$ cat config.mk
export PLATFORM = ihp-sg13g2
export DESIGN_NAME = alu_multicycle_flat
export DESIGN_NICKNAME = d
export VERILOG_FILES = /design/src/rtl/alu_multicycle_pkg.sv /design/src/rtl/alu_multicycle_if.sv /design/src/rtl/alu_iter_muldiv.sv /design/src/rtl/alu_multicycle.sv /design/src/flat_wrapper.sv
export SDC_FILE = /design/constraint.sdc
export NUM_CORES = 1
export LEC_CHECK = 0
export ABC_AREA = 1
export BUFFER_PORTS_ARGS = -buffer_cell sg13g2_buf_1
export CAP_MARGIN = 30
export CORE_UTILIZATION = 55
export DETAILED_ROUTE_END_ITERATION = 16
export GPL_TIMING_DRIVEN = 0
export PLACE_DENSITY_LB_ADDON = 0.3
export SYNTH_ARGS = -nofsm -noshare
export SYNTH_HDL_FRONTEND = slang
export SYNTH_HIERARCHICAL = 1
export SYNTH_SLANG_ARGS = --single-unit
$ cat constraint.sdc
create_clock -name clock -period 4.3 [get_ports clock]
set_clock_uncertainty 0.05 [all_clocks]
set_input_delay 0.645 -clock clock [delete_from_list [all_inputs] [get_ports clock]]
set_output_delay 0.645 -clock clock [all_outputs]
set_load 0.005 [all_outputs]
$ cat src/rtl/alu_multicycle_pkg.sv
// -----------------------------------------------------------------------------
// alu_pkg
//   Shared definitions for the multicycle ALU: 4-bit operation codes, the
//   controller FSM state encoding and a helper that identifies the opcodes
//   executed by the iterative multiply/divide unit.
// -----------------------------------------------------------------------------
package alu_pkg;

    localparam logic [3:0] OP_ADD  = 4'd2;
    localparam logic [3:0] OP_SUB  = 4'd3;
    localparam logic [3:0] OP_ORR  = 4'd4;
    localparam logic [3:0] OP_NOR  = 4'd5;
    localparam logic [3:0] OP_AND  = 4'd6;
    localparam logic [3:0] OP_CBZ  = 4'd7;
    localparam logic [3:0] OP_XOR  = 4'd9;
    localparam logic [3:0] OP_MUL  = 4'd10;
    localparam logic [3:0] OP_UDIV = 4'd11;
    localparam logic [3:0] OP_NAND = 4'd12;
    localparam logic [3:0] OP_MOV  = 4'd13;

    typedef enum logic [1:0] {
        ST_IDLE = 2'd0,
        ST_BUSY = 2'd1,
        ST_DONE = 2'd2
    } state_t;

    // MUL and UDIV take WIDTH+1 cycles; everything else completes in one.
    function automatic logic is_iterative(input logic [3:0] code);
        return (code == OP_MUL) || (code == OP_UDIV);
    endfunction

endpackage

$ cat src/rtl/alu_multicycle_if.sv
// -----------------------------------------------------------------------------
// alu_multicycle_if
//   Operand-side and result-side handshake bundle of the multicycle ALU.
//   master : operand preparation / result consumer (drives inValid, operands,
//            code, outReady)
//   slave  : the ALU (drives inReady, outValid, result, resultHi, flags)
//
//   Handshake: a transfer happens on a rising clock edge where the sender's
//   valid and the receiver's ready are both high. A sender holds valid and its
//   data stable until that edge; ready may depend on the other side's ready
//   (inReady follows outReady while a result is pending) but never on valid.
// -----------------------------------------------------------------------------
interface alu_multicycle_if #(
    parameter int WIDTH = 32
);
    logic             inValid;
    logic             inReady;
    logic [WIDTH-1:0] readData1;
    logic [WIDTH-1:0] readData2;
    logic [3:0]       aluControlCode;
    logic             outValid;
    logic             outReady;
    logic [WIDTH-1:0] result;
    logic [WIDTH-1:0] resultHi;
    logic             zeroFlag;
    logic             negativeFlag;
    logic             carryBit;
    logic             overflowFlag;
    logic             illegalOp;

    modport master (
        output inValid, readData1, readData2, aluControlCode, outReady,
        input  inReady, outValid, result, resultHi,
               zeroFlag, negativeFlag, carryBit, overflowFlag, illegalOp
    );

    modport slave (
        input  inValid, readData1, readData2, aluControlCode, outReady,
        output inReady, outValid, result, resultHi,
               zeroFlag, negativeFlag, carryBit, overflowFlag, illegalOp
    );
endinterface

$ cat src/rtl/alu_iter_muldiv.sv
// -----------------------------------------------------------------------------
// alu_iter_muldiv
//   Iterative unsigned multiply (shift-add) and unsigned divide (restoring),
//   one step per clock, WIDTH steps per operation. Both share one adder.
//
//   Ports:
//     clock, resetN    clock, asynchronous active-low reset
//     start_i          load operands and begin (ignored unless idle)
//     is_div_i         1 = divide a_i / b_i, 0 = multiply a_i * b_i
//     a_i, b_i         operands, sampled with start_i
//     done_o           high during the cycle whose clock edge performs the
//                      final step; lo_o/hi_o then carry the final values
//     is_div_o         operation type of the current job
//     lo_o, hi_o       step results: product low/high, or quotient/remainder
//     div_by_zero_o    current job is a divide with b == 0
// -----------------------------------------------------------------------------
module alu_iter_muldiv #(
    parameter int WIDTH = 32
) (
    input  logic             clock,
    input  logic             resetN,
    input  logic             start_i,
    input  logic             is_div_i,
    input  logic [WIDTH-1:0] a_i,
    input  logic [WIDTH-1:0] b_i,
    output logic             done_o,
    output logic             is_div_o,
    output logic [WIDTH-1:0] lo_o,
    output logic [WIDTH-1:0] hi_o,
    output logic             div_by_zero_o
);
    localparam int CNT_W = $clog2(WIDTH);

    logic             busy_q;
    logic             is_div_q;
    logic             dbz_q;
    logic [CNT_W-1:0] cnt_q;
    // acc_q: product high word / partial remainder
    // lo_q : multiplier being consumed / dividend shifting into quotient
    logic [WIDTH-1:0] acc_q;
    logic [WIDTH-1:0] lo_q;
    logic [WIDTH-1:0] opnd_q;

    logic [WIDTH:0]   add_x;
    logic [WIDTH:0]   add_y;
    logic             add_cin;
    logic [WIDTH+1:0] add_sum;
    logic [WIDTH-1:0] acc_d;
    logic [WIDTH-1:0] lo_d;

    always_comb begin
        // Multiply: add the multiplicand when the current multiplier bit is 1.
        add_x   = {1'b0, acc_q};
        add_y   = lo_q[0] ? {1'b0, opnd_q} : '0;
        add_cin = 1'b0;
        if (is_div_q) begin
            // Divide: trial subtraction of the divisor from the shifted
            // remainder; the carry out of the extra top bit means no borrow.
            add_x   = {acc_q, lo_q[WIDTH-1]};
            add_y   = ~{1'b0, opnd_q};
            add_cin = 1'b1;
        end
        add_sum = {1'b0, add_x} + {1'b0, add_y} + {{(WIDTH + 1){1'b0}}, add_cin};

        if (is_div_q) begin
            acc_d = add_sum[WIDTH+1] ? add_sum[WIDTH-1:0] : add_x[WIDTH-1:0];
            lo_d  = {lo_q[WIDTH-2:0], add_sum[WIDTH+1]};
        end else begin
            acc_d = add_sum[WIDTH:1];
            lo_d  = {add_sum[0], lo_q[WIDTH-1:1]};
        end
    end

    always_ff @(posedge clock or negedge resetN) begin
        if (!resetN) begin
            busy_q   <= 1'b0;
            is_div_q <= 1'b0;
            dbz_q    <= 1'b0;
            cnt_q    <= '0;
            acc_q    <= '0;
            lo_q     <= '0;
            opnd_q   <= '0;
        end else if (start_i && !busy_q) begin
            busy_q   <= 1'b1;
            is_div_q <= is_div_i;
            dbz_q    <= is_div_i && (b_i == '0);
            cnt_q    <= CNT_W'(WIDTH - 1);
            acc_q    <= '0;
            lo_q     <= a_i;
            opnd_q   <= b_i;
        end else if (busy_q) begin
            acc_q <= acc_d;
            lo_q  <= lo_d;
            if (cnt_q == '0) begin
                busy_q <= 1'b0;
            end else begin
                cnt_q <= cnt_q - 1'b1;
            end
        end
    end

    // A zero divisor never borrows, so the quotient fills with ones and the
    // dividend shifts whole into the remainder: exactly all-ones and A.
    assign done_o        = busy_q && (cnt_q == '0);
    assign is_div_o      = is_div_q;
    assign lo_o          = lo_d;
    assign hi_o          = acc_d;
    assign div_by_zero_o = dbz_q;

endmodule

$ cat src/rtl/alu_multicycle.sv
// -----------------------------------------------------------------------------
// alu_multicycle
//   WIDTH-bit ALU with valid/ready handshakes on both sides. Logic and
//   add/sub ops finish in one cycle; MUL and UDIV run on alu_iter_muldiv and
//   take WIDTH+1 cycles. Results and NZCV/illegal flags are registered and
//   held while the consumer stalls.
//
//   Ports:
//     clock, resetN  clock, asynchronous active-low reset
//     bus            alu_multicycle_if slave: inValid/inReady, readData1/2,
//                    aluControlCode, outValid/outReady, result, resultHi,
//                    zeroFlag, negativeFlag, carryBit, overflowFlag, illegalOp
//     dbg_state_o    controller FSM state
// -----------------------------------------------------------------------------
module alu_multicycle
    import alu_pkg::*;
#(
    parameter int WIDTH = 32
) (
    input  logic                  clock,
    input  logic                  resetN,
    alu_multicycle_if.slave       bus,
    output state_t                dbg_state_o
);
    state_t           state_q;
    logic             out_valid_q;
    logic [WIDTH-1:0] result_q;
    logic [WIDTH-1:0] result_hi_q;
    logic             zero_q;
    logic             neg_q;
    logic             carry_q;
    logic             ovf_q;
    logic             ill_q;

    logic [WIDTH-1:0] a;
    logic [WIDTH-1:0] b;
    logic [3:0]       code;
    logic             in_ready;
    logic             accept;
    logic             start_iter;

    logic [WIDTH:0]   add_full;
    logic [WIDTH:0]   sub_full;
    logic [WIDTH-1:0] sc_res_d;
    logic             sc_c_d;
    logic             sc_v_d;
    logic             sc_ill_d;

    logic             md_done;
    logic             md_is_div;
    logic [WIDTH-1:0] md_lo;
    logic [WIDTH-1:0] md_hi;
    logic             md_dbz;

    assign a    = bus.readData1;
    assign b    = bus.readData2;
    assign code = bus.aluControlCode;

    // A pending result frees the block only in the cycle it is taken.
    assign in_ready   = resetN && ((state_q == ST_IDLE) ||
                                   ((state_q == ST_DONE) && bus.outReady));
    assign accept     = bus.inValid && in_ready;
    assign start_iter = accept && is_iterative(code);

    always_comb begin
        add_full = {1'b0, a} + {1'b0, b};
        sub_full = {1'b0, a} - {1'b0, b};   // bit WIDTH is the borrow
        sc_res_d = '0;
        sc_c_d   = 1'b0;
        sc_v_d   = 1'b0;
        sc_ill_d = 1'b0;
        case (code)
            OP_ADD: begin
                sc_res_d = add_full[WIDTH-1:0];
                sc_c_d   = add_full[WIDTH];
                sc_v_d   = (a[WIDTH-1] == b[WIDTH-1]) && (add_full[WIDTH-1] != a[WIDTH-1]);
            end
            OP_SUB: begin
                sc_res_d = sub_full[WIDTH-1:0];
                sc_c_d   = ~sub_full[WIDTH];
                sc_v_d   = (a[WIDTH-1] != b[WIDTH-1]) && (sub_full[WIDTH-1] != a[WIDTH-1]);
            end
            OP_ORR:          sc_res_d = a | b;
            OP_AND:          sc_res_d = a & b;
            OP_XOR:          sc_res_d = a ^ b;
            OP_NOR:          sc_res_d = ~(a | b);
            OP_NAND:         sc_res_d = ~(a & b);
            OP_CBZ, OP_MOV:  sc_res_d = b;
            OP_MUL, OP_UDIV: sc_res_d = '0;   // produced by the iterative unit
            default:         sc_ill_d = 1'b1;
        endcase
    end

    alu_iter_muldiv #(.WIDTH(WIDTH)) u_muldiv (
        .clock         (clock),
        .resetN        (resetN),
        .start_i       (start_iter),
        .is_div_i      (code == OP_UDIV),
        .a_i           (a),
        .b_i           (b),
        .done_o        (md_done),
        .is_div_o      (md_is_div),
        .lo_o          (md_lo),
        .hi_o          (md_hi),
        .div_by_zero_o (md_dbz)
    );

    always_ff @(posedge clock or negedge resetN) begin
        if (!resetN) begin
            state_q     <= ST_IDLE;
            out_valid_q <= 1'b0;
            result_q    <= '0;
            result_hi_q <= '0;
            zero_q      <= 1'b0;
            neg_q       <= 1'b0;
            carry_q     <= 1'b0;
            ovf_q       <= 1'b0;
            ill_q       <= 1'b0;
        end else begin
            case (state_q)
                ST_IDLE, ST_DONE: begin
                    // Result taken with nothing new: fall back to idle.
                    // A same-cycle accept below overrides this.
                    if ((state_q == ST_DONE) && bus.outReady) begin
                        out_valid_q <= 1'b0;
                        state_q     <= ST_IDLE;
                    end
                    if (accept) begin
                        if (is_iterative(code)) begin
                            out_valid_q <= 1'b0;
                            state_q     <= ST_BUSY;
                        end else begin
                            out_valid_q <= 1'b1;
                            state_q     <= ST_DONE;
                            result_q    <= sc_res_d;
                            result_hi_q <= '0;
                            zero_q      <= (sc_res_d == '0);
                            neg_q       <= sc_res_d[WIDTH-1];
                            carry_q     <= sc_c_d;
                            ovf_q       <= sc_v_d;
                            ill_q       <= sc_ill_d;
                        end
                    end
                end
                ST_BUSY: begin
                    if (md_done) begin
                        out_valid_q <= 1'b1;
                        state_q     <= ST_DONE;
                        result_q    <= md_lo;
                        result_hi_q <= md_hi;
                        zero_q      <= (md_lo == '0);
                        neg_q       <= md_lo[WIDTH-1];
                        carry_q     <= md_dbz;
                        ovf_q       <= !md_is_div && (md_hi != '0);
                        ill_q       <= 1'b0;
                    end
                end
                default: state_q <= ST_IDLE;
            endcase
        end
    end

    assign bus.inReady      = in_ready;
    assign bus.outValid     = out_valid_q;
    assign bus.result       = result_q;
    assign bus.resultHi     = result_hi_q;
    assign bus.zeroFlag     = zero_q;
    assign bus.negativeFlag = neg_q;
    assign bus.carryBit     = carry_q;
    assign bus.overflowFlag = ovf_q;
    assign bus.illegalOp    = ill_q;
    assign dbg_state_o      = state_q;

endmodule

$ cat src/flat_wrapper.sv
// flat-port wrapper written by rule: the top's interface ports become plain ports
module alu_multicycle_flat import alu_pkg::*;
#(
    parameter int WIDTH = 32
)
  (clock, resetN, dbg_state_o, bus_inValid, bus_readData1, bus_readData2, bus_aluControlCode, bus_outReady, bus_inReady, bus_outValid, bus_result, bus_resultHi, bus_zeroFlag, bus_negativeFlag, bus_carryBit, bus_overflowFlag, bus_illegalOp);
  alu_multicycle_if #(.WIDTH(WIDTH)) bus_i ();
  input  logic clock;
  input  logic resetN;
  output state_t dbg_state_o;
  input wire logic [$bits(bus_i.inValid)-1:0] bus_inValid;
  input wire logic [$bits(bus_i.readData1)-1:0] bus_readData1;
  input wire logic [$bits(bus_i.readData2)-1:0] bus_readData2;
  input wire logic [$bits(bus_i.aluControlCode)-1:0] bus_aluControlCode;
  input wire logic [$bits(bus_i.outReady)-1:0] bus_outReady;
  output wire logic [$bits(bus_i.inReady)-1:0] bus_inReady;
  output wire logic [$bits(bus_i.outValid)-1:0] bus_outValid;
  output wire logic [$bits(bus_i.result)-1:0] bus_result;
  output wire logic [$bits(bus_i.resultHi)-1:0] bus_resultHi;
  output wire logic [$bits(bus_i.zeroFlag)-1:0] bus_zeroFlag;
  output wire logic [$bits(bus_i.negativeFlag)-1:0] bus_negativeFlag;
  output wire logic [$bits(bus_i.carryBit)-1:0] bus_carryBit;
  output wire logic [$bits(bus_i.overflowFlag)-1:0] bus_overflowFlag;
  output wire logic [$bits(bus_i.illegalOp)-1:0] bus_illegalOp;
  assign bus_i.inValid = bus_inValid;
  assign bus_i.readData1 = bus_readData1;
  assign bus_i.readData2 = bus_readData2;
  assign bus_i.aluControlCode = bus_aluControlCode;
  assign bus_i.outReady = bus_outReady;
  assign bus_inReady = bus_i.inReady;
  assign bus_outValid = bus_i.outValid;
  assign bus_result = bus_i.result;
  assign bus_resultHi = bus_i.resultHi;
  assign bus_zeroFlag = bus_i.zeroFlag;
  assign bus_negativeFlag = bus_i.negativeFlag;
  assign bus_carryBit = bus_i.carryBit;
  assign bus_overflowFlag = bus_i.overflowFlag;
  assign bus_illegalOp = bus_i.illegalOp;
  alu_multicycle #(.WIDTH(WIDTH)) u_core (.clock(clock), .resetN(resetN), .bus(bus_i), .dbg_state_o(dbg_state_o));
endmodule
$ cat ihp-sg13g2_excerpts/config.mk
# Excerpt of ihp-sg13g2/config.mk
# A value set with ?= is a default, which the design's own settings replace.
export DONT_USE_CELLS += \
sg13g2_lgcp_1 \
sg13g2_sighold \
sg13g2_slgcp_1 \
sg13g2_dfrbp_2
export IO_PLACER_V ?= Metal2
export IO_PLACER_H ?= Metal3
export CORE_MARGIN ?= 17.5
export PLACE_DENSITY ?= 0.65
export MIN_ROUTING_LAYER    ?= Metal2
export MAX_ROUTING_LAYER    ?= Metal5
$ cat ihp-sg13g2_excerpts/tech.lef
# Excerpt of ihp-sg13g2/lef/sg13g2_tech.lef
LAYER Metal2
  TYPE ROUTING ;
  DIRECTION VERTICAL ;
  PITCH 0.48 ;
  WIDTH 0.20 ;
END Metal2
LAYER Metal3
  TYPE ROUTING ;
  DIRECTION HORIZONTAL ;
  PITCH 0.42 ;
  WIDTH 0.20 ;
END Metal3
LAYER Metal4
  TYPE ROUTING ;
  DIRECTION VERTICAL ;
  PITCH 0.48 ;
  WIDTH 0.20 ;
END Metal4
LAYER Metal5
  TYPE ROUTING ;
  DIRECTION HORIZONTAL ;
  PITCH 0.42 ;
  WIDTH 0.20 ;
END Metal5
# Excerpt of ihp-sg13g2/lef/sg13g2_stdcell.lef
SITE CoreSite
  CLASS CORE ;
  SIZE 0.48 BY 3.78 ;
END CoreSite
$ cat ihp-sg13g2_excerpts/setRC.tcl
# Excerpt of ihp-sg13g2/setRC.tcl
# Resistance in kohm and capacitance in pF, per um of wire. Final timing uses extracted values instead.
set_layer_rc -layer Metal2 -resistance 2.53519E-03 -capacitance 1.69121E-04
set_layer_rc -layer Metal3 -resistance 1.54329E-03 -capacitance 1.82832E-04
set_layer_rc -layer Metal4 -resistance 6.31424E-04 -capacitance 1.66454E-04
set_layer_rc -layer Metal5 -resistance 6.84051E-04 -capacitance 8.57431E-05
set_wire_rc -signal -resistance 2.07259E-03 -capacitance 1.73072E-04
set_wire_rc -clock -resistance 2.48603E-03 -capacitance 1.44812E-04
$ cat ihp-sg13g2_excerpts/cells.lib
/* Parts of the Liberty data used for synthesis and timing (excerpt, values as in the source). It
   holds, for a selection of cell families, the type with the most total area after synthesis (run
   1). Some cells of the worst setup path after synthesis (run 1) are included. Delay tables are
   given for some arcs of that path, cut to the rows and columns near its slews and loads. Where
   several tables fit an arc's edges, the slowest sets its delay; tables that set no delay on this
   path are left out. Other cells, attributes and tables are omitted. */
/* ihp-sg13g2/lib/sg13g2_stdcell_typ_1p20V_25C.lib */
library (sg13g2_stdcell_typ_1p20V_25C) {
  delay_model : table_lookup;
  capacitive_load_unit (1,pf);
  leakage_power_unit : "1pW";
  time_unit : "1ns";
  voltage_unit : "1V";
  nom_temperature : 25;
  nom_voltage : 1.2;
  operating_conditions (sg13g2_stdcell_typ_1p20V_25C) {
    process : 1;
    temperature : 25;
    voltage : 1.2;
  }
  lu_table_template (TIMING_DELAY_7x7ds1) {
    variable_1 : input_net_transition;
    variable_2 : total_output_net_capacitance;
  }
  cell (sg13g2_a21oi_2) {
    area : 14.5152;
    pin (Y) {
      direction : "output";
      function : "!((A1*A2)+B1)";
      timing () {
        related_pin : "A1";
        timing_sense : negative_unate;
        timing_type : combinational;
        cell_rise (TIMING_DELAY_7x7ds1) {
          index_1 ("0.0186, 0.0966");
          index_2 ("0.001, 0.0468, 0.078");
          values ( \
            "0.0426892, 0.17852, 0.269002", \
            "0.0672979, 0.210893, 0.301835" \
          );
        }
      }
    }
    pin (A1) {
      direction : "input";
      capacitance : 0.00581304;
      rise_capacitance : 0.00575811;
      fall_capacitance : 0.00586796;
    }
    pin (A2) {
      direction : "input";
      capacitance : 0.00608028;
      rise_capacitance : 0.00617136;
      fall_capacitance : 0.0059892;
    }
    pin (B1) {
      direction : "input";
      capacitance : 0.00564011;
      rise_capacitance : 0.00578165;
      fall_capacitance : 0.00549856;
    }
  }
  cell (sg13g2_and2_2) {
    area : 10.8864;
    pin (X) {
      direction : "output";
      function : "(A*B)";
      timing () {
        related_pin : "A";
        timing_sense : positive_unate;
        timing_type : combinational;
        cell_fall (TIMING_DELAY_7x7ds1) {
          index_1 ("0.0186, 0.0966, 0.174");
          index_2 ("0.001, 0.0468");
          values ( \
            "0.0697202, 0.133796", \
            "0.107872, 0.173003", \
            "0.134047, 0.201221" \
          );
        }
      }
    }
    pin (A) {
      direction : "input";
      capacitance : 0.00253864;
      rise_capacitance : 0.00254264;
      fall_capacitance : 0.00253463;
    }
    pin (B) {
      direction : "input";
      capacitance : 0.00255322;
      rise_capacitance : 0.00261141;
      fall_capacitance : 0.00249503;
    }
  }
  cell (sg13g2_dfrbpq_1) {
    area : 48.9888;
    cell_leakage_power : 510.516;
    pin (Q) {
      direction : "output";
      function : "IQ";
    }
    pin (CLK) {
      direction : "input";
      capacitance : 0.00276968;
      rise_capacitance : 0.00296935;
      fall_capacitance : 0.00253673;
    }
    pin (D) {
      direction : "input";
      capacitance : 0.00141962;
      rise_capacitance : 0.00140953;
      fall_capacitance : 0.00142972;
    }
    pin (RESET_B) {
      direction : "input";
      capacitance : 0.00508666;
      rise_capacitance : 0.00509659;
      fall_capacitance : 0.00507838;
    }
    ff (IQ,IQN) {
      clear : "RESET_B'";
      clocked_on : "CLK";
      next_state : "D";
    }
  }
  cell (sg13g2_nand2_1) {
    area : 7.2576;
    cell_leakage_power : 81.2456;
    pin (Y) {
      direction : "output";
      function : "!(A*B)";
      timing () {
        related_pin : "A";
        timing_sense : negative_unate;
        timing_type : combinational;
        cell_fall (TIMING_DELAY_7x7ds1) {
          index_1 ("0.0186, 0.0966");
          index_2 ("0.001, 0.0234, 0.039");
          values ( \
            "0.0301493, 0.124142, 0.187883", \
            "0.0529312, 0.165599, 0.230177" \
          );
        }
      }
    }
    pin (A) {
      direction : "input";
      capacitance : 0.00288593;
      rise_capacitance : 0.00292764;
      fall_capacitance : 0.00284422;
    }
    pin (B) {
      direction : "input";
      capacitance : 0.00297812;
      rise_capacitance : 0.00309603;
      fall_capacitance : 0.0028602;
    }
  }
  cell (sg13g2_nor2_1) {
    area : 7.2576;
    cell_leakage_power : 82.9235;
    pin (Y) {
      direction : "output";
      function : "!(A+B)";
    }
    pin (A) {
      direction : "input";
      capacitance : 0.00304068;
      rise_capacitance : 0.00301218;
      fall_capacitance : 0.00306918;
    }
    pin (B) {
      direction : "input";
      capacitance : 0.00291906;
      rise_capacitance : 0.00299277;
      fall_capacitance : 0.00284534;
    }
  }
  cell (sg13g2_nor2_2) {
    area : 10.8864;
    pin (Y) {
      direction : "output";
      function : "!(A+B)";
      timing () {
        related_pin : "A";
        timing_sense : negative_unate;
        timing_type : combinational;
        cell_rise (TIMING_DELAY_7x7ds1) {
          index_1 ("0.0186, 0.0966");
          index_2 ("0.001, 0.0234");
          values ( \
            "0.0393946, 0.106203", \
            "0.0627281, 0.136898" \
          );
        }
      }
    }
    pin (A) {
      direction : "input";
      capacitance : 0.00580332;
      rise_capacitance : 0.0057576;
      fall_capacitance : 0.00584904;
    }
    pin (B) {
      direction : "input";
      capacitance : 0.00560432;
      rise_capacitance : 0.00575112;
      fall_capacitance : 0.00545751;
    }
  }
  cell (sg13g2_o21ai_1) {
    area : 9.072;
    cell_leakage_power : 126.64;
    pin (Y) {
      direction : "output";
      function : "!((A1+A2)*B1)";
    }
    pin (A1) {
      direction : "input";
      capacitance : 0.00337155;
      rise_capacitance : 0.00346418;
      fall_capacitance : 0.00327892;
    }
    pin (A2) {
      direction : "input";
      capacitance : 0.0033406;
      rise_capacitance : 0.00352754;
      fall_capacitance : 0.00315366;
    }
    pin (B1) {
      direction : "input";
      capacitance : 0.00320963;
      rise_capacitance : 0.00329962;
      fall_capacitance : 0.00311964;
    }
  }
  cell (sg13g2_xor2_1) {
    area : 14.5152;
    pin (X) {
      direction : "output";
      function : "(A^B)";
      timing () {
        related_pin : "A";
        timing_sense : positive_unate;
        timing_type : combinational;
        when : "!B";
        cell_rise (TIMING_DELAY_7x7ds1) {
          index_1 ("0.0186, 0.0966");
          index_2 ("0.001, 0.0234, 0.039");
          values ( \
            "0.0718354, 0.20564, 0.296091", \
            "0.108702, 0.241829, 0.332504" \
          );
        }
      }
    }
    pin (A) {
      direction : "input";
      capacitance : 0.00574527;
      rise_capacitance : 0.00581365;
      fall_capacitance : 0.00567688;
    }
    pin (B) {
      direction : "input";
      capacitance : 0.00513561;
      rise_capacitance : 0.00521677;
      fall_capacitance : 0.00505445;
    }
  }
}
# Word-level counts from Yosys, hierarchy flattened
# Cells that the tools add are included.
# Widths: inputs -> output; s select.
[word_totals]
out_inout_bits = 73
word_cells = 138
input_bits = 72
register_bits = 176
[classes]
n_bitwise = 7
add_sub_neg = 5
n_eq_ne = 22
reduce_logical = 29
n_mux = 59
[op_table]
columns = ["cell", "n"]
rows = [
  ["$mux 32", 14],
  ["$pmux 32 s8", 1],
  ["$pmux 32 s2", 2],
  ["$logic_not 32->1", 3],
  ["$mux 33", 2],
  ["$not 32->32", 2],
  ["$add 33x33->34", 1],
  ["$add 34x1->34", 1],
  ["$add 32x32->33", 1],
  ["$not 32->33", 1],
  ["$sub 32x32->33", 1],
  ["$and 32x32->32", 1],
  ["$or 32x32->32", 1],
  ["$reduce_bool 32->1", 1],
  ["$xor 32x32->32", 1],
  ["$mux 1", 24],
  ["$eq 4x4->1 const B", 5],
  ["$eq 4x3->1 const B", 4],
  ["$pmux 1 s2", 8],
  ["$mux 5", 3],
  ["$reduce_or 11->1", 1],
  ["$logic_and 1x1->1", 10],
  ["$eq 4x2->1 const B", 2],
  ["$mux 2", 4],
  ["other kinds (19)", 28],
]

# Longest topological paths before layout
# Gate-level depths: netlist (run 1).
[logic_depth]
depth_word = 10
ltp_mapped = 47
depth_no_buf = 47

# By module
# Netlist (run 1), hierarchy kept.
[by_module_without_submodules]
columns = ["mod", "area_each_um2", "cells_each", "instances", "seq_area_each_um2"]
rows = [
  ["alu_iter_muldiv", 13829.9, 1121, 1, 5094.8],
  ["alu_multicycle", 13443.9, 1256, 1, 3478.2],
]

# Least setup slack after synthesis (run 1)
# No wires, ideal clock.
[synth_path]
path_kind = "input port to flip-flop"
startpoint = "input port bus_readData2[1]"
endpoint = "register u_core.zero_q (netlist: u_core/bus.zeroFlag)"
required_ns = 4.129
path_buffers = 0
arrival_ns = 3.009
setup_slack_ns = 1.120
stages = 38
setup_ns = 0.121
path_cell_list = "xor2_1 -> nand2_2 -> nand2_2 -> nand2_2 -> and2_2 -> nand2_2 -> nand3_1 -> nand2b_2 -> nand3_1 -> nand2_2 -> nand2_2 -> nand2_2 -> nand3_1 -> nand2_2 -> nand2_2 -> nand2b_2 -> nand2_2 -> nand2_2 -> [2 not listed] -> nand2_2 -> nand2_2 -> nand3_1 -> nand2_2 -> nand2_1 -> nand3_1 -> nor2b_2 -> nand2_2 -> nor2_2 -> nand2_1 -> nor2_2 -> nor2b_2 -> nand2_1 -> nor2_2 -> nor2b_2 -> nor2b_2 -> nand2_2 -> a21oi_2"
[synth_between]
elab_chain_len = 7
elab_cells_between_ends = 12
cone_classes = "add/sub: 2; mux: 4; bitwise: 5; reduce/logical: 1"
[synth_lines]
columns = ["item", "line_no", "source"]
rows = [
  ["start: declaration", "flat_wrapper.sv:13", "input wire logic [$bits(bus_i.readData2)-1:0] bus_readData2;"],
  ["branches (longest 2 deep; another with $sub 32x32->33)", "-", ""],
  ["$pmux 32 s8 *", "alu_multicycle.sv:72", "case (code)"],
  ["$logic_not 32->1 *", "alu_multicycle.sv:137", "zero_q <= (sc_res_d == '0);"],
  ["$mux 1 *", "alu_multicycle.sv:129", "if (is_iterative(code)) begin"],
  ["$mux 1 *", "alu_multicycle.sv:128", "if (accept) begin"],
  ["$pmux 1 s2 *", "alu_multicycle.sv:120", "case (state_q)"],
  ["end signal: assignment", "alu_multicycle.sv:137", ""],
  ["end signal: assignment", "alu_multicycle.sv:151", "zero_q <= (md_lo == '0);"],
  ["end: declaration", "alu_multicycle.sv:29", "logic zero_q;"],
]
# Mark *: on every way between the ends. The select of a mux whose other input is x is not followed.
# A chain may end at the register's enable or synchronous reset.

# Final worst setup path (run 1)
[layout_path]
startpoint = "register u_core.u_muldiv.is_div_q (netlist: u_core/u_muldiv/is_div_o)"
endpoint = "register u_core.ovf_q (netlist: u_core/bus.overflowFlag)"
[layout_between]
elab_chain_len = 9
elab_cells_between_ends = 12
cone_classes = "add/sub: 2; mux: 7; reduce/logical: 3"
[layout_lines]
columns = ["item", "line_no", "source"]
rows = [
  ["start: declaration", "alu_iter_muldiv.sv:35", "logic is_div_q;"],
  ["start signal: assignment", "alu_iter_muldiv.sv:85", "is_div_q <= is_div_i;"],
  ["$mux 33", "alu_iter_muldiv.sv:56", "if (is_div_q) begin"],
  ["$add 33x33->34", "alu_iter_muldiv.sv:63", "add_sum = {1'b0, add_x} + {1'b0, add_y} + {{(WIDTH + 1){1'b0}}, add_cin};"],
  ["$add 34x1->34", "alu_iter_muldiv.sv:63", ""],
  ["$mux 32", "alu_iter_muldiv.sv:66", "acc_d = add_sum[WIDTH+1] ? add_sum[WIDTH-1:0] : add_x[WIDTH-1:0];"],
  ["$mux 32 *", "alu_iter_muldiv.sv:65", "if (is_div_q) begin"],
  ["via u_core.md_hi[15]", "alu_multicycle.sv:52", "logic [WIDTH-1:0] md_hi;"],
  ["$reduce_bool 32->1 *", "alu_multicycle.sv:154", "ovf_q <= !md_is_div && (md_hi != '0);"],
  ["$logic_and 1x1->1 *", "alu_multicycle.sv:154", ""],
  ["$mux 1 *", "alu_multicycle.sv:146", "if (md_done) begin"],
  ["$pmux 1 s2 *", "alu_multicycle.sv:120", ""],
  ["end signal: assignment", "alu_multicycle.sv:140", "ovf_q <= sc_v_d;"],
  ["end signal: assignment", "alu_multicycle.sv:154", ""],
  ["end: declaration", "alu_multicycle.sv:32", "logic ovf_q;"],
]
# Mark *: on every way through the listed nets, which the timed path passes. The rest lies on a longest branch. The select of a mux whose other input is x is not followed.

# Cells and area after synthesis (run 1), for the excerpt's cell types
[synth_cells_by_type]
columns = ["cell_type", "n", "total_area_um2"]
rows = [
  ["dfrbpq_1", 175, 8573.0],
  ["nand2_1", 476, 3454.6],
  ["o21ai_1", 218, 1977.7],
  ["nor2_1", 263, 1908.7],
  ["xor2_1", 12, 174.2],
  ["nor2_2", 15, 163.3],
  ["a21oi_2", 6, 87.1],
  ["and2_2", 1, 10.9],
  ["other types (28)", 1211, 10924.3],
  ["all cells", 2377, 27273.8],
]

# Worst setup path after synthesis (run 1), arc by arc
# No wires, ideal clock.
[synth_path_start]
path_kind = "input port to flip-flop"
input_arrival_ns = 0.6450
[synth_path_arcs]
columns = ["cell_type", "pins", "edge_in_out", "in_slew_ns", "fanout", "output_load_pF", "cell_delay_ns"]
rows = [
  ["xor2_1", "A->X", "rise->rise", 0.0000, 5, 0.0179, 0.1639],
  ["nand2_2", "A->Y", "rise->fall", 0.1738, 3, 0.0112, 0.0929],
  ["nand2_2", "A->Y", "fall->rise", 0.0705, 1, 0.0057, 0.0412],
  ["nand2_2", "A->Y", "rise->fall", 0.0388, 2, 0.0054, 0.0433],
  ["and2_2", "A->X", "fall->fall", 0.0324, 3, 0.0117, 0.0915],
  ["nand2_2", "A->Y", "fall->rise", 0.0343, 2, 0.0058, 0.0317],
  ["nand3_1", "A->Y", "rise->fall", 0.0313, 1, 0.0055, 0.0760],
  ["nand2b_2", "B->Y", "fall->rise", 0.0771, 2, 0.0058, 0.0430],
  ["nand3_1", "A->Y", "rise->fall", 0.0335, 2, 0.0083, 0.0942],
  ["nand2_2", "A->Y", "fall->rise", 0.0955, 1, 0.0057, 0.0479],
  ["nand2_2", "A->Y", "rise->fall", 0.0371, 3, 0.0114, 0.0567],
  ["nand2_2", "A->Y", "fall->rise", 0.0527, 1, 0.0029, 0.0318],
  ["[14 not listed]", "-", "-", "-", "-", "-", "-"],
  ["nor2b_2", "B_N->Y", "rise->rise", 0.0356, 2, 0.0089, 0.1103],
  ["nand2_2", "B->Y", "rise->fall", 0.0616, 1, 0.0058, 0.0580],
  ["nor2_2", "A->Y", "fall->rise", 0.0472, 1, 0.0029, 0.0539],
  ["nand2_1", "A->Y", "rise->fall", 0.0384, 1, 0.0055, 0.0556],
  ["nor2_2", "B->Y", "fall->rise", 0.0492, 1, 0.0027, 0.0448],
  ["nor2b_2", "B_N->Y", "rise->rise", 0.0380, 1, 0.0029, 0.0937],
  ["nand2_1", "A->Y", "rise->fall", 0.0421, 1, 0.0058, 0.0586],
  ["nor2_2", "A->Y", "fall->rise", 0.0504, 1, 0.0027, 0.0543],
  ["nor2b_2", "B_N->Y", "rise->rise", 0.0357, 1, 0.0027, 0.0920],
  ["nor2b_2", "B_N->Y", "rise->rise", 0.0381, 1, 0.0060, 0.1027],
  ["nand2_2", "B->Y", "rise->fall", 0.0470, 1, 0.0059, 0.0533],
  ["a21oi_2", "A1->Y", "fall->rise", 0.0357, 1, 0.0014, 0.0493],
]
[synth_path_end]
arrival_ns = 3.0086
required_ns = 4.1288
setup_slack_ns = 1.1202

==> metrics.yaml, run 1 <==
detailed_routing:
  dr_wl_metal4_mm: 9.209
  viasPerCell: 6.638
  remaining_drc_errors: 0
  first_iter_violations: 1772
  wl_metal2_mm: 34.74
  antenna_left: 0
  wl_metal3_mm: 33.51
  drtPass1Iterations: 6
  wl_per_cell_um: 28.48
  vias: 18080
  routed_wirelength_mm: 77.57
worst_setup_path:
  crit_type: "flip-flop to flip-flop"
  crit_top_cell: "nand2_2"
  crit_path_end_kind: "flip-flop"
  startpoint_type: "flip-flop"
  required_ns: 4.49
  ff2ff_setup_slack_ns: 0.26
  worst_ep_arrival_time_ns: 4.23
  cpPeakStageDelay_ns: 0.23
  slowest_stage: "nand4_1"
  critPathMaxFanout: 8
placement:
  io_buffers: 142
  dpl.hpwl_mm: 63.01
  globalplace.congestion: 0.5267
clocking:
  cts_root_buf: "buf_8"
  htreeDepth: 5
  path_clk_slew_ns: 0.03
  cts_made_buffers: 49
  cts.sinks: 175
  cts_buffer_depth: 3
  clk_latency_ns: 0.37
  hold_buffers: 0
  cts_tree: "done"
pwr:
  p_per_area_nw_per_um2: 131.9
  vdd.ir_drop.worst_mv: 4.752
  p_leak_uw: 1.254
floorplan:
  ios: 145
  die_y_um: 257.7
  taps: 0
  initial_core_util_pct: 55.98
  num_rows: 58
  die_area_sq_um: 66410
  dieWidth_um: 257.7
  core_area_sq_um: 48720
grt:
  grt-ovfl-total: 0
  grt_pass1_vias: 16800
  grt_pass1_wl_mm: 116.8
  antenna_found_initial: 0
  grt_start_max_net_pins: 17
  grtUsageTotal_pct: 15.08
timing:
  slew_violations: 0
  hold_ws_ns: 0.2389
  hold_viol: 0
  fmax_mhz: 247.5
  min_period_ns: 4.041
  worst_pin_slew_ns: 0.4263
  finalCritPeriodShare_pct: 93.98
  finalSetupViolations: 0
  slew_headroom_pct: 83.00
  drv_fanout: 1
  fin_setup_tns_ns: 0
synthesis:
  synth-seq-cells: 175
  synthesis.area_sq_um: 27280
  synth_cells: 2377
  yosys_warnings: 5
  avgSynthCellArea_sq_um: 11.47
  ys_types: 36
  synth_seq_area_share_pct: 31.43
  syn-num-nets: 2449
cells_and_area:
  multi_input_area_sq_um: 16190
  nets: 2783
  ff_latch_area_sq_um: 8575
  syn2layout_area_growth_pct: 14.12
  fill_cells: 2686
  diodes: 0
  drive_gt1_share_pct: 11.38
run_status:
  violations: "max-fanout violations"
  status: "finished with violations"
min_path:
  worstHoldPathType: "flip-flop to flip-flop"
job:
  cap_violations: 0
-- cells in the final DEF, fill, tap and decap left out, drive strengths merged --
master	Yosys	routed
and3	2	2
a22oi	54	54
nor2	278	278
xnor2	24	24
buf	108	440
dfrbpq	175	175
or2	1	1
mux2	14	14
nor4	23	23
nand3b	2	2
inv	297	312
and2	7	7
xor2	12	12
nor2b	42	42
nor3	23	23
a221oi	23	23
o21ai	218	218
a21o	21	21
nand2b	48	48
a21oi	203	203
nand2	638	638
nand4	13	13
nand3	151	151
-- cell type report --
| type | instances | area share [%] |
|---|---|---|
| clock buffers | 49 | 4.832 |
| inverters | 297 | 5.305 |
| multi-input cells | 1797 | 52.01 |
| clock inverters | 15 | 0.2623 |
| plain buffers | 108 | 3.136 |
| repair buffers | 283 | 6.902 |
| flip-flops and latches | 175 | 27.55 |
-- what timing repair did --
action / 4_1_cts / 5_1_grt
pin swaps: 4 / 10
resized for setup: 23 / 24
setup buffers: 1 / 8
endpoints found under the setup margin: 23 / 1
-- cells in the mapped netlist (all sizes together) --
cell type | count | share of area (%)
nand2 | 638 | 19
inv | 297 | 6.1
nor2 | 278 | 7.6
o21ai | 218 | 7.3
a21oi | 203 | 6.9
dfrbpq | 175 | 31
nand3 | 151 | 5.0
buf | 108 | 3.6
a22oi | 54 | 2.1
nand2b | 48 | 1.7
nor2b | 42 | 1.5
xnor2 | 24 | 1.3
a221oi | 23 | 1.2
nor3 | 23 | 0.79
nor4 | 23 | 0.92
a21o | 21 | 0.98
mux2 | 14 | 0.93
nand4 | 13 | 0.52
xor2 | 12 | 0.64
and2 | 7 | 0.24
and3 | 2 | 0.093
nand3b | 2 | 0.093
or2 | 1 | 0.033
-- stage by stage --
step	setup WS, ns	cells	power (uW)	util, %	cell area [sq um]
2_1_floorplan	1.120	2377	2277	-	27280
3_3_place_gp	-1.935	2519	2406	58.10	28310
3_5_place_dp	-0.8203	2651	2405	60.06	29260
4_1_cts	0.01142	2716	4094	63.51	30950
5_1_grt	-0.04534	2724	4208	63.88	31130
6_report	0.2589	2724	4106	63.88	31130
-- power breakdown --
part	total [uW]	internal, uW	switching [uW]
registers	2040	2040	0
clock network	1710	1120	589
logic	359	108	251
total	4110	3260	840
-- final timing paths --
check                                         startpoint                         end  depth (start not counted)
worst max-delay path            u_core/u_muldiv/is_div_o     u_core/bus.overflowFlag                         46
worst min-delay path                u_core/bus.illegalOp        u_core/bus.illegalOp                          2
worst max register to register  u_core/u_muldiv/is_div_o     u_core/bus.overflowFlag                         46
worst min register to register      u_core/bus.illegalOp        u_core/bus.illegalOp                          2
max in group asynchronous                         resetN  u_core/u_muldiv/opnd_q[22]                          6
min in group asynchronous                         resetN   u_core/u_muldiv/opnd_q[3]                          3
-- kinds of logic after synthesis --
family,Yosys count,synth area share [%]
multiplexers,14,0.9314
buffers and inverters,405,9.620
AO/OA/AOI/OAI,519,18.47
XOR/XNOR,36,1.916
flip-flops,175,31.43
AND/OR/NAND/NOR,1228,37.63
-- registers in the layout (all words and copies together) (netlist names), 2 cells and up --
signal,flops
u_core/bus.result,32
u_core/u_muldiv/cnt_q,5
u_core/u_muldiv/acc_q,32
u_core/bus.resultHi,32
u_core/u_muldiv/opnd_q,32
u_core/u_muldiv/lo_q,32
u_core/dbg_state_o,2
-- per-layer routing --
metal	GRT usage [%]	part of all wire, %
Metal2	36.15	45
Metal4	1.955	12
Metal5	0	0.15
Metal3	23.60	43
-- worst max-delay path, delay by kind of cell (launching register included) --
kind	cells	cell delay [ns]
DFF	1	0.21
AOI/OAI and AO/OA	4	0.38
and+or+nand+nor	28	2.01
buffers and inverters	14	1.27
No activity file was read; power rests on OpenSTA's default activity.
==> run 2: changes to the inputs <==
- PLACE_DENSITY: not set -> 0.78
- PLACE_DENSITY_LB_ADDON: 0.3 -> not set
- clock period: 4.3 -> 3.35 ns (I/O delays scaled with it)
==> run 2 against run 1 <==
Compared with the run above: the run ends with max-fanout violations, negative setup slack unresolved; non-clock buffer count rose by 218; via count rose by 10%; combinational power increased by 34%; sequential share of layout area decreased by 2.0 points; worst setup slack worse by 1.3 ns; critical path depth fell by 3; final area grew 8.0%; register-to-register slack got worse by 1.3 ns; cell count up 8.0%; routed wire length rose by 12%; critical path type unchanged.
==> metrics.yaml, run 2 (synthesis results as in run 1) <==
placement:
  io_buffers: 142  # unchanged
  globalplace.congestion: 0.5277  # +0.19%
  pre_cts_slack_ns: -1.814  # -0.9937 ns
  dpl.hpwl_mm: 63.36  # +0.57%
  place_inst: 2651  # unchanged
run_status:
  violations: "max-fanout violations, negative setup slack"
  status: "finished with violations"
worst_setup_path:
  worst_ep_arrival_time_ns: 4.54  # +0.31 ns
  required_ns: 3.54  # -0.95 ns
  cpPeakStageDelay_ns: 0.29  # +0.06 ns
  ff2ff_setup_slack_ns: -1.0  # -1.26 ns
  startpoint_type: "flip-flop"
  slowest_stage: "nand4_1"
  crit_path_end_kind: "flip-flop"
  regToRegStartpoint: "u_core/u_muldiv/is_div_o"
  crit_type: "flip-flop to flip-flop"
  r2r_end: "u_core/bus.overflowFlag"
  ff2ff_path_depth: 43  # -6.5%
  critPathMaxFanout: 8  # unchanged
  crit_top_cell: "buf_1"
cells_and_area:
  fill_cells: 2412  # -10%
  final_cell_mix: "523 x buf_1, 429 x nand2_1, 302 x inv_1"
  nets: 3001  # +7.8%
  drive_gt1_share_pct: 14.17  # +2.8 points
  final_cells: 2942  # +8.0%
  syn2layout_area_growth_pct: 23.21
  layout_commonest_cell: "buf_1"
  diodes: 0  # unchanged
clocking:
  cts_made_buffers: 49  # unchanged
  clk_latency_ns: 0.38  # about the same
  path_clk_slew_ns: 0.03  # about the same
  hold_buffers: 0  # unchanged
  cts_buffer_depth: 3  # unchanged
  htreeDepth: 5  # unchanged
  cts_root_buf: "buf_8"
  cts.sinks: 175  # unchanged
  cts_tree: "done"
pwr:
  vdd.ir_drop.worst_mv: 5.056  # +6.4%
  p_per_area_nw_per_um2: 157.4  # +19%
  p_leak_uw: 1.165  # -7.1%
floorplan:
  die_y_um: 257.7  # unchanged
  taps: 0  # unchanged
  num_rows: 58  # unchanged
  ios: 145  # unchanged
  dieWidth_um: 257.7  # unchanged
  initial_core_util_pct: 55.98  # unchanged
  die_area_sq_um: 66410  # unchanged
  core_area_sq_um: 48720  # unchanged
detailed_routing:
  remaining_drc_errors: 0  # unchanged
  routed_wirelength_mm: 86.79  # +12%
  vias: 19930  # +10%
  viasPerCell: 6.774  # +2.0%
  wl_per_cell_um: 29.50  # +3.6%
  drtPass1Iterations: 5  # -1
  first_iter_violations: 2204  # +24%
  antenna_left: 0  # unchanged
grt:
  grtUsageTotal_pct: 16.42  # +1.3 points
  grt-ovfl-total: 0  # unchanged
  grt_start_max_net_pins: 17  # unchanged
  grt_pass1_vias: 17740  # +5.6%
  grt_pass1_wl_mm: 126.1  # +7.9%
  antenna_found_initial: 0  # unchanged
timing:
  setup_slack_ns: -0.9974  # -1.256 ns
  fmax_mhz: 230.0  # -7.0%
  slew_violations: 0  # unchanged
  slew_headroom_pct: 82.94  # about the same
  worst_pin_slew_ns: 0.4278  # +0.001502 ns
  finalSetupViolations: 68  # +68
  hold_viol: 0  # unchanged
  drv_fanout: 1  # unchanged
  min_period_ns: 4.347  # +0.3063 ns
  rsz0062_at_grt: "true"
  finalCritPeriodShare_pct: 129.8  # +36 points
min_path:
  worstHoldPathType: "flip-flop to flip-flop"
  hold_start: "u_core/bus.result[29]"
  min_path_cells: 2  # unchanged
  min_to: "u_core/bus.result[29]"
job:
  cap_violations: 0  # unchanged
-- run 2: changes by cell type in the layout (fill, tap and decap cells not counted), sizes merged --
cell	previous run	this run
buf	440	658
-- run 2: where the power goes --
part | switching, uW | internal [uW]
logic | 331 | 151
registers | 0 | 2620
clock network | 755 | 1430
-- run 2: worst max-delay path: cells and delay by family (launching register included) --
family	cells	cell delay [ns]
buffers and inverters	29	2.27
and+or+nand+nor	8	1.00
AOI/OAI and AO/OA	5	0.53
DFF	1	0.20
xor gates and xnor gates	1	0.15
-- run 2: worst max path at each step --
stage          cells past startpoint                      from                      end  slack [ns]
5_1_grt                           49  u_core/u_muldiv/is_div_o  u_core/bus.overflowFlag       -1.21
6_report                          43  u_core/u_muldiv/is_div_o  u_core/bus.overflowFlag        -1.0
3_5_place_dp                      42  u_core/u_muldiv/is_div_o  u_core/bus.overflowFlag       -1.81
4_1_cts                           48  u_core/u_muldiv/is_div_o  u_core/bus.overflowFlag       -0.47
2_1_floorplan                     44  u_core/u_muldiv/is_div_o  u_core/bus.overflowFlag        0.23
3_3_place_gp                      11                    resetN  u_core/bus.overflowFlag       -2.81
-- run 2: cell type report --
type	count	area [sq um]	share of cell area (%)
Clock inverter	15	81.65	0.2430
Multi-Input combinational cell	1797	16420	48.86
Clock buffer	49	1504	4.476
Buffer	108	1029	3.061
Timing Repair Buffer	501	4327	12.88
Sequential cell	175	8575	25.52
Inverter	297	1671	4.972
-- run 2: repair_timing --
item | CTS | global route
setup endpoints to repair | 120 | 71
pin swaps | 42 | 55
setup buffers | 184 | 75
resized for setup | 91 | 108
endpoints found under the hold margin | 0 | 0
-- run 2: per-layer routing --
layer	vias up	track usage (%)	routed length, um
Metal1	8967	-	-
Metal5	-	0.07887	295
Metal2	9120	40.39	38060
Metal3	1792	24.26	35680
Metal4	50	2.802	12750
-- run 2: through the flow --
stage	hold slack [ns]	cell area (sq um)	utilization, %	power, uW	setup TNS (ns)
6_report	0.2402	33610	68.97	5291	-20.37
5_1_grt	0.2500	33610	68.97	5404	-32.65
4_1_cts	0.2406	32730	67.18	5244	-0.6399
3_5_place_dp	0.2310	29260	60.06	3088	-66.03
3_3_place_gp	0.2288	28310	58.10	3090	-727.60
2_1_floorplan	0.2168	27280	-	2922	0
==> run 3: changes to the inputs <==
- CTS_BUF_LIST: not set -> sg13g2_buf_4 sg13g2_buf_8
==> run 3 against run 2 <==
Compared with the run above: the flow still finishes with violations (max-fanout violations, negative setup slack); cell count up 0.41%; sequential power about the same; sequential cell count unchanged; clock-buffer cell count did not move; non-clock buffer count grew 12; critical path depth up 1; critical endpoint unchanged; largest cell class unchanged.
==> metrics.yaml, run 3 (synthesis results as in run 1) <==
worst_setup_path:
  startpoint_type: "flip-flop"
  critPathMaxFanout: 8  # unchanged
  cpPeakStageDelay_ns: 0.28  # about the same
  crit_type: "flip-flop to flip-flop"
  ff2ff_path_depth: 44  # +2.3%
  crit_top_cell: "nand2_2"
  r2r_end: "u_core/bus.overflowFlag"
  worst_ep_arrival_time_ns: 4.43  # -0.11 ns
  crit_path_end_kind: "flip-flop"
  regToRegStartpoint: "u_core/u_muldiv/is_div_o"
  slowest_stage: "nand4_1"
  ff2ff_setup_slack_ns: -0.96  # +0.04 ns
  required_ns: 3.47  # -0.07 ns
timing:
  fmax_mhz: 232.2  # +0.95%
  setup_slack_ns: -0.9565  # +0.04085 ns
  finalCritPeriodShare_pct: 128.6  # -1.2 points
  min_period_ns: 4.307  # -0.04085 ns
  hold_viol: 0  # unchanged
  slew_violations: 0  # unchanged
  drv_fanout: 1  # unchanged
  finalSetupViolations: 68  # unchanged
  worst_pin_slew_ns: 0.4719  # +0.04405 ns
  rsz0062_at_grt: "true"
  hold_ws_ns: 0.2403  # +0.00006700 ns
  slew_headroom_pct: 81.18  # -1.8 points
pwr:
  p_sw_uw: 1033  # -4.9%
  clkPwrFrac_pct: 36.5  # -4.9 points
  seq_power_share_pct: 53.5  # +4.0 points
  combPwrFrac_pct: 10.0  # +0.9 points
  power_uw: 4896  # -7.5%
  vdd.ir_drop.worst_mv: 6.590  # +30%
  p_per_area_nw_per_um2: 146.4  # -7.0%
  sw_frac_of_total_pct: 21.10  # +0.56 points
  p_leak_uw: 1.167  # +0.17%
  internal_power_uw: 3862  # -8.1%
detailed_routing:
  routed_wirelength_mm: 87.27  # +0.56%
  remaining_drc_errors: 0  # unchanged
  first_iter_violations: 2272  # +3.1%
  drtPass1Iterations: 5  # unchanged
  antenna_left: 0  # unchanged
  vias: 20080  # +0.74%
  wl_per_cell_um: 29.54  # +0.15%
  viasPerCell: 6.796  # +0.33%
grt:
  antenna_found_initial: 0  # unchanged
  grt_pass1_wl_mm: 125.5  # -0.45%
  grtUsageTotal_pct: 16.31  # -0.10 points
  grt_start_max_net_pins: 17  # unchanged
  grt-ovfl-total: 0  # unchanged
  grt_pass1_vias: 17670  # -0.41%
min_path:
  hold_start: "u_core/bus.result[27]"
  min_path_cells: 2  # unchanged
  worstHoldPathType: "flip-flop to flip-flop"
  min_to: "u_core/bus.result[27]"
clocking:
  clk_latency_ns: 0.31  # -0.07 ns
  path_clk_slew_ns: 0.03  # about the same
  htreeDepth: 5  # unchanged
  cts_buffer_depth: 3  # unchanged
  cts.sinks: 175  # unchanged
  cts_tree: "done"
  cts_made_buffers: 49  # unchanged
  hold_buffers: 0  # unchanged
  cts_root_buf: "buf_8"
floorplan:
  die_area_sq_um: 66410  # unchanged
  die_y_um: 257.7  # unchanged
  num_rows: 58  # unchanged
  core_area_sq_um: 48720  # unchanged
  ios: 145  # unchanged
  taps: 0  # unchanged
  initial_core_util_pct: 55.98  # unchanged
  dieWidth_um: 257.7  # unchanged
placement:
  place_inst: 2651  # unchanged
  io_buffers: 142  # unchanged
  dpl.hpwl_mm: 63.36  # unchanged
  globalplace.congestion: 0.5277  # unchanged
  pre_cts_slack_ns: -1.814  # unchanged
cells_and_area:
  nets: 3013  # +0.40%
  diodes: 0  # unchanged
  syn2layout_area_growth_pct: 22.64
  finish.utilization_pct: 68.66  # -0.32 points
  layout_commonest_cell: "buf_1"
  final_cells: 2954  # +0.41%
  final_cell_mix: "527 x buf_1, 423 x nand2_1, 301 x inv_1"
  drive_gt1_share_pct: 14.83  # +0.65 points
run_status:
  status: "finished with violations"
  violations: "max-fanout violations, negative setup slack"
job:
  cap_violations: 0  # unchanged
run 3: how the worst max path moves through the flow:
stage	startpoint	end	depth (start not counted)	slack, ns
after floorplan	u_core/u_muldiv/is_div_o	u_core/bus.overflowFlag	44	0.23
after global placement	resetN	u_core/bus.overflowFlag	11	-2.81
after detailed placement	u_core/u_muldiv/is_div_o	u_core/bus.overflowFlag	42	-1.81
after CTS	u_core/u_muldiv/is_div_o	u_core/bus.overflowFlag	48	-0.44
after global routing	u_core/u_muldiv/is_div_o	u_core/bus.overflowFlag	45	-1.22
final	u_core/u_muldiv/is_div_o	u_core/bus.overflowFlag	44	-0.96
run 3: critical path: cells and delay by family, from the launching register on:
| family | cells | cell delay [ns] |
|---|---|---|
| buf+inv | 16 | 1.16 |
| flops | 1 | 0.21 |
| compound gates | 4 | 0.38 |
| xor+xnor | 2 | 0.32 |
| simple gates | 22 | 2.05 |
run 3: stage by stage:
stage / setup TNS, ns / area [sq um]
floorplan: 0 / 27280
global placement: -727.60 / 28310
detailed placement: -66.03 / 29260
CTS: -0.4662 / 32350
global route: -31.11 / 33450
finish: -16.63 / 33450
run 3: what timing repair did:
item	4_1_cts	5_1_grt
resized for setup	99	125
hold endpoints to repair	0	0
pin swaps	39	64
setup buffers	175	88
setup endpoints to repair	120	74
run 3: layout make-up:
class | count | area (sq um)
Buffer | 108 | 1045
Clock inverter | 15 | 81.65
Fill cell | 2438 | 15270
Sequential cell | 175 | 8575
Multi-Input combinational cell | 1797 | 16480
Timing Repair Buffer | 513 | 4434
Inverter | 297 | 1680
Clock buffer | 49 | 1156
run 3: layer usage:
layer	track usage [%]	vias to the layer above	routed length, um
Metal5	0.05258	-	342
Metal3	24.33	1887	35830
Metal1	-	9002	-
Metal4	2.679	48	13710
Metal2	40.00	9139	37390
run 3: power by group through the flow:
stage	clock, uW	sequential, uW	combinational (uW)
final	1790	2620	488
after global routing	1860	2620	528
after CTS	1770	2620	451
after detailed placement	0	2640	445
after global placement	0	2670	416
after floorplan	0	2640	278
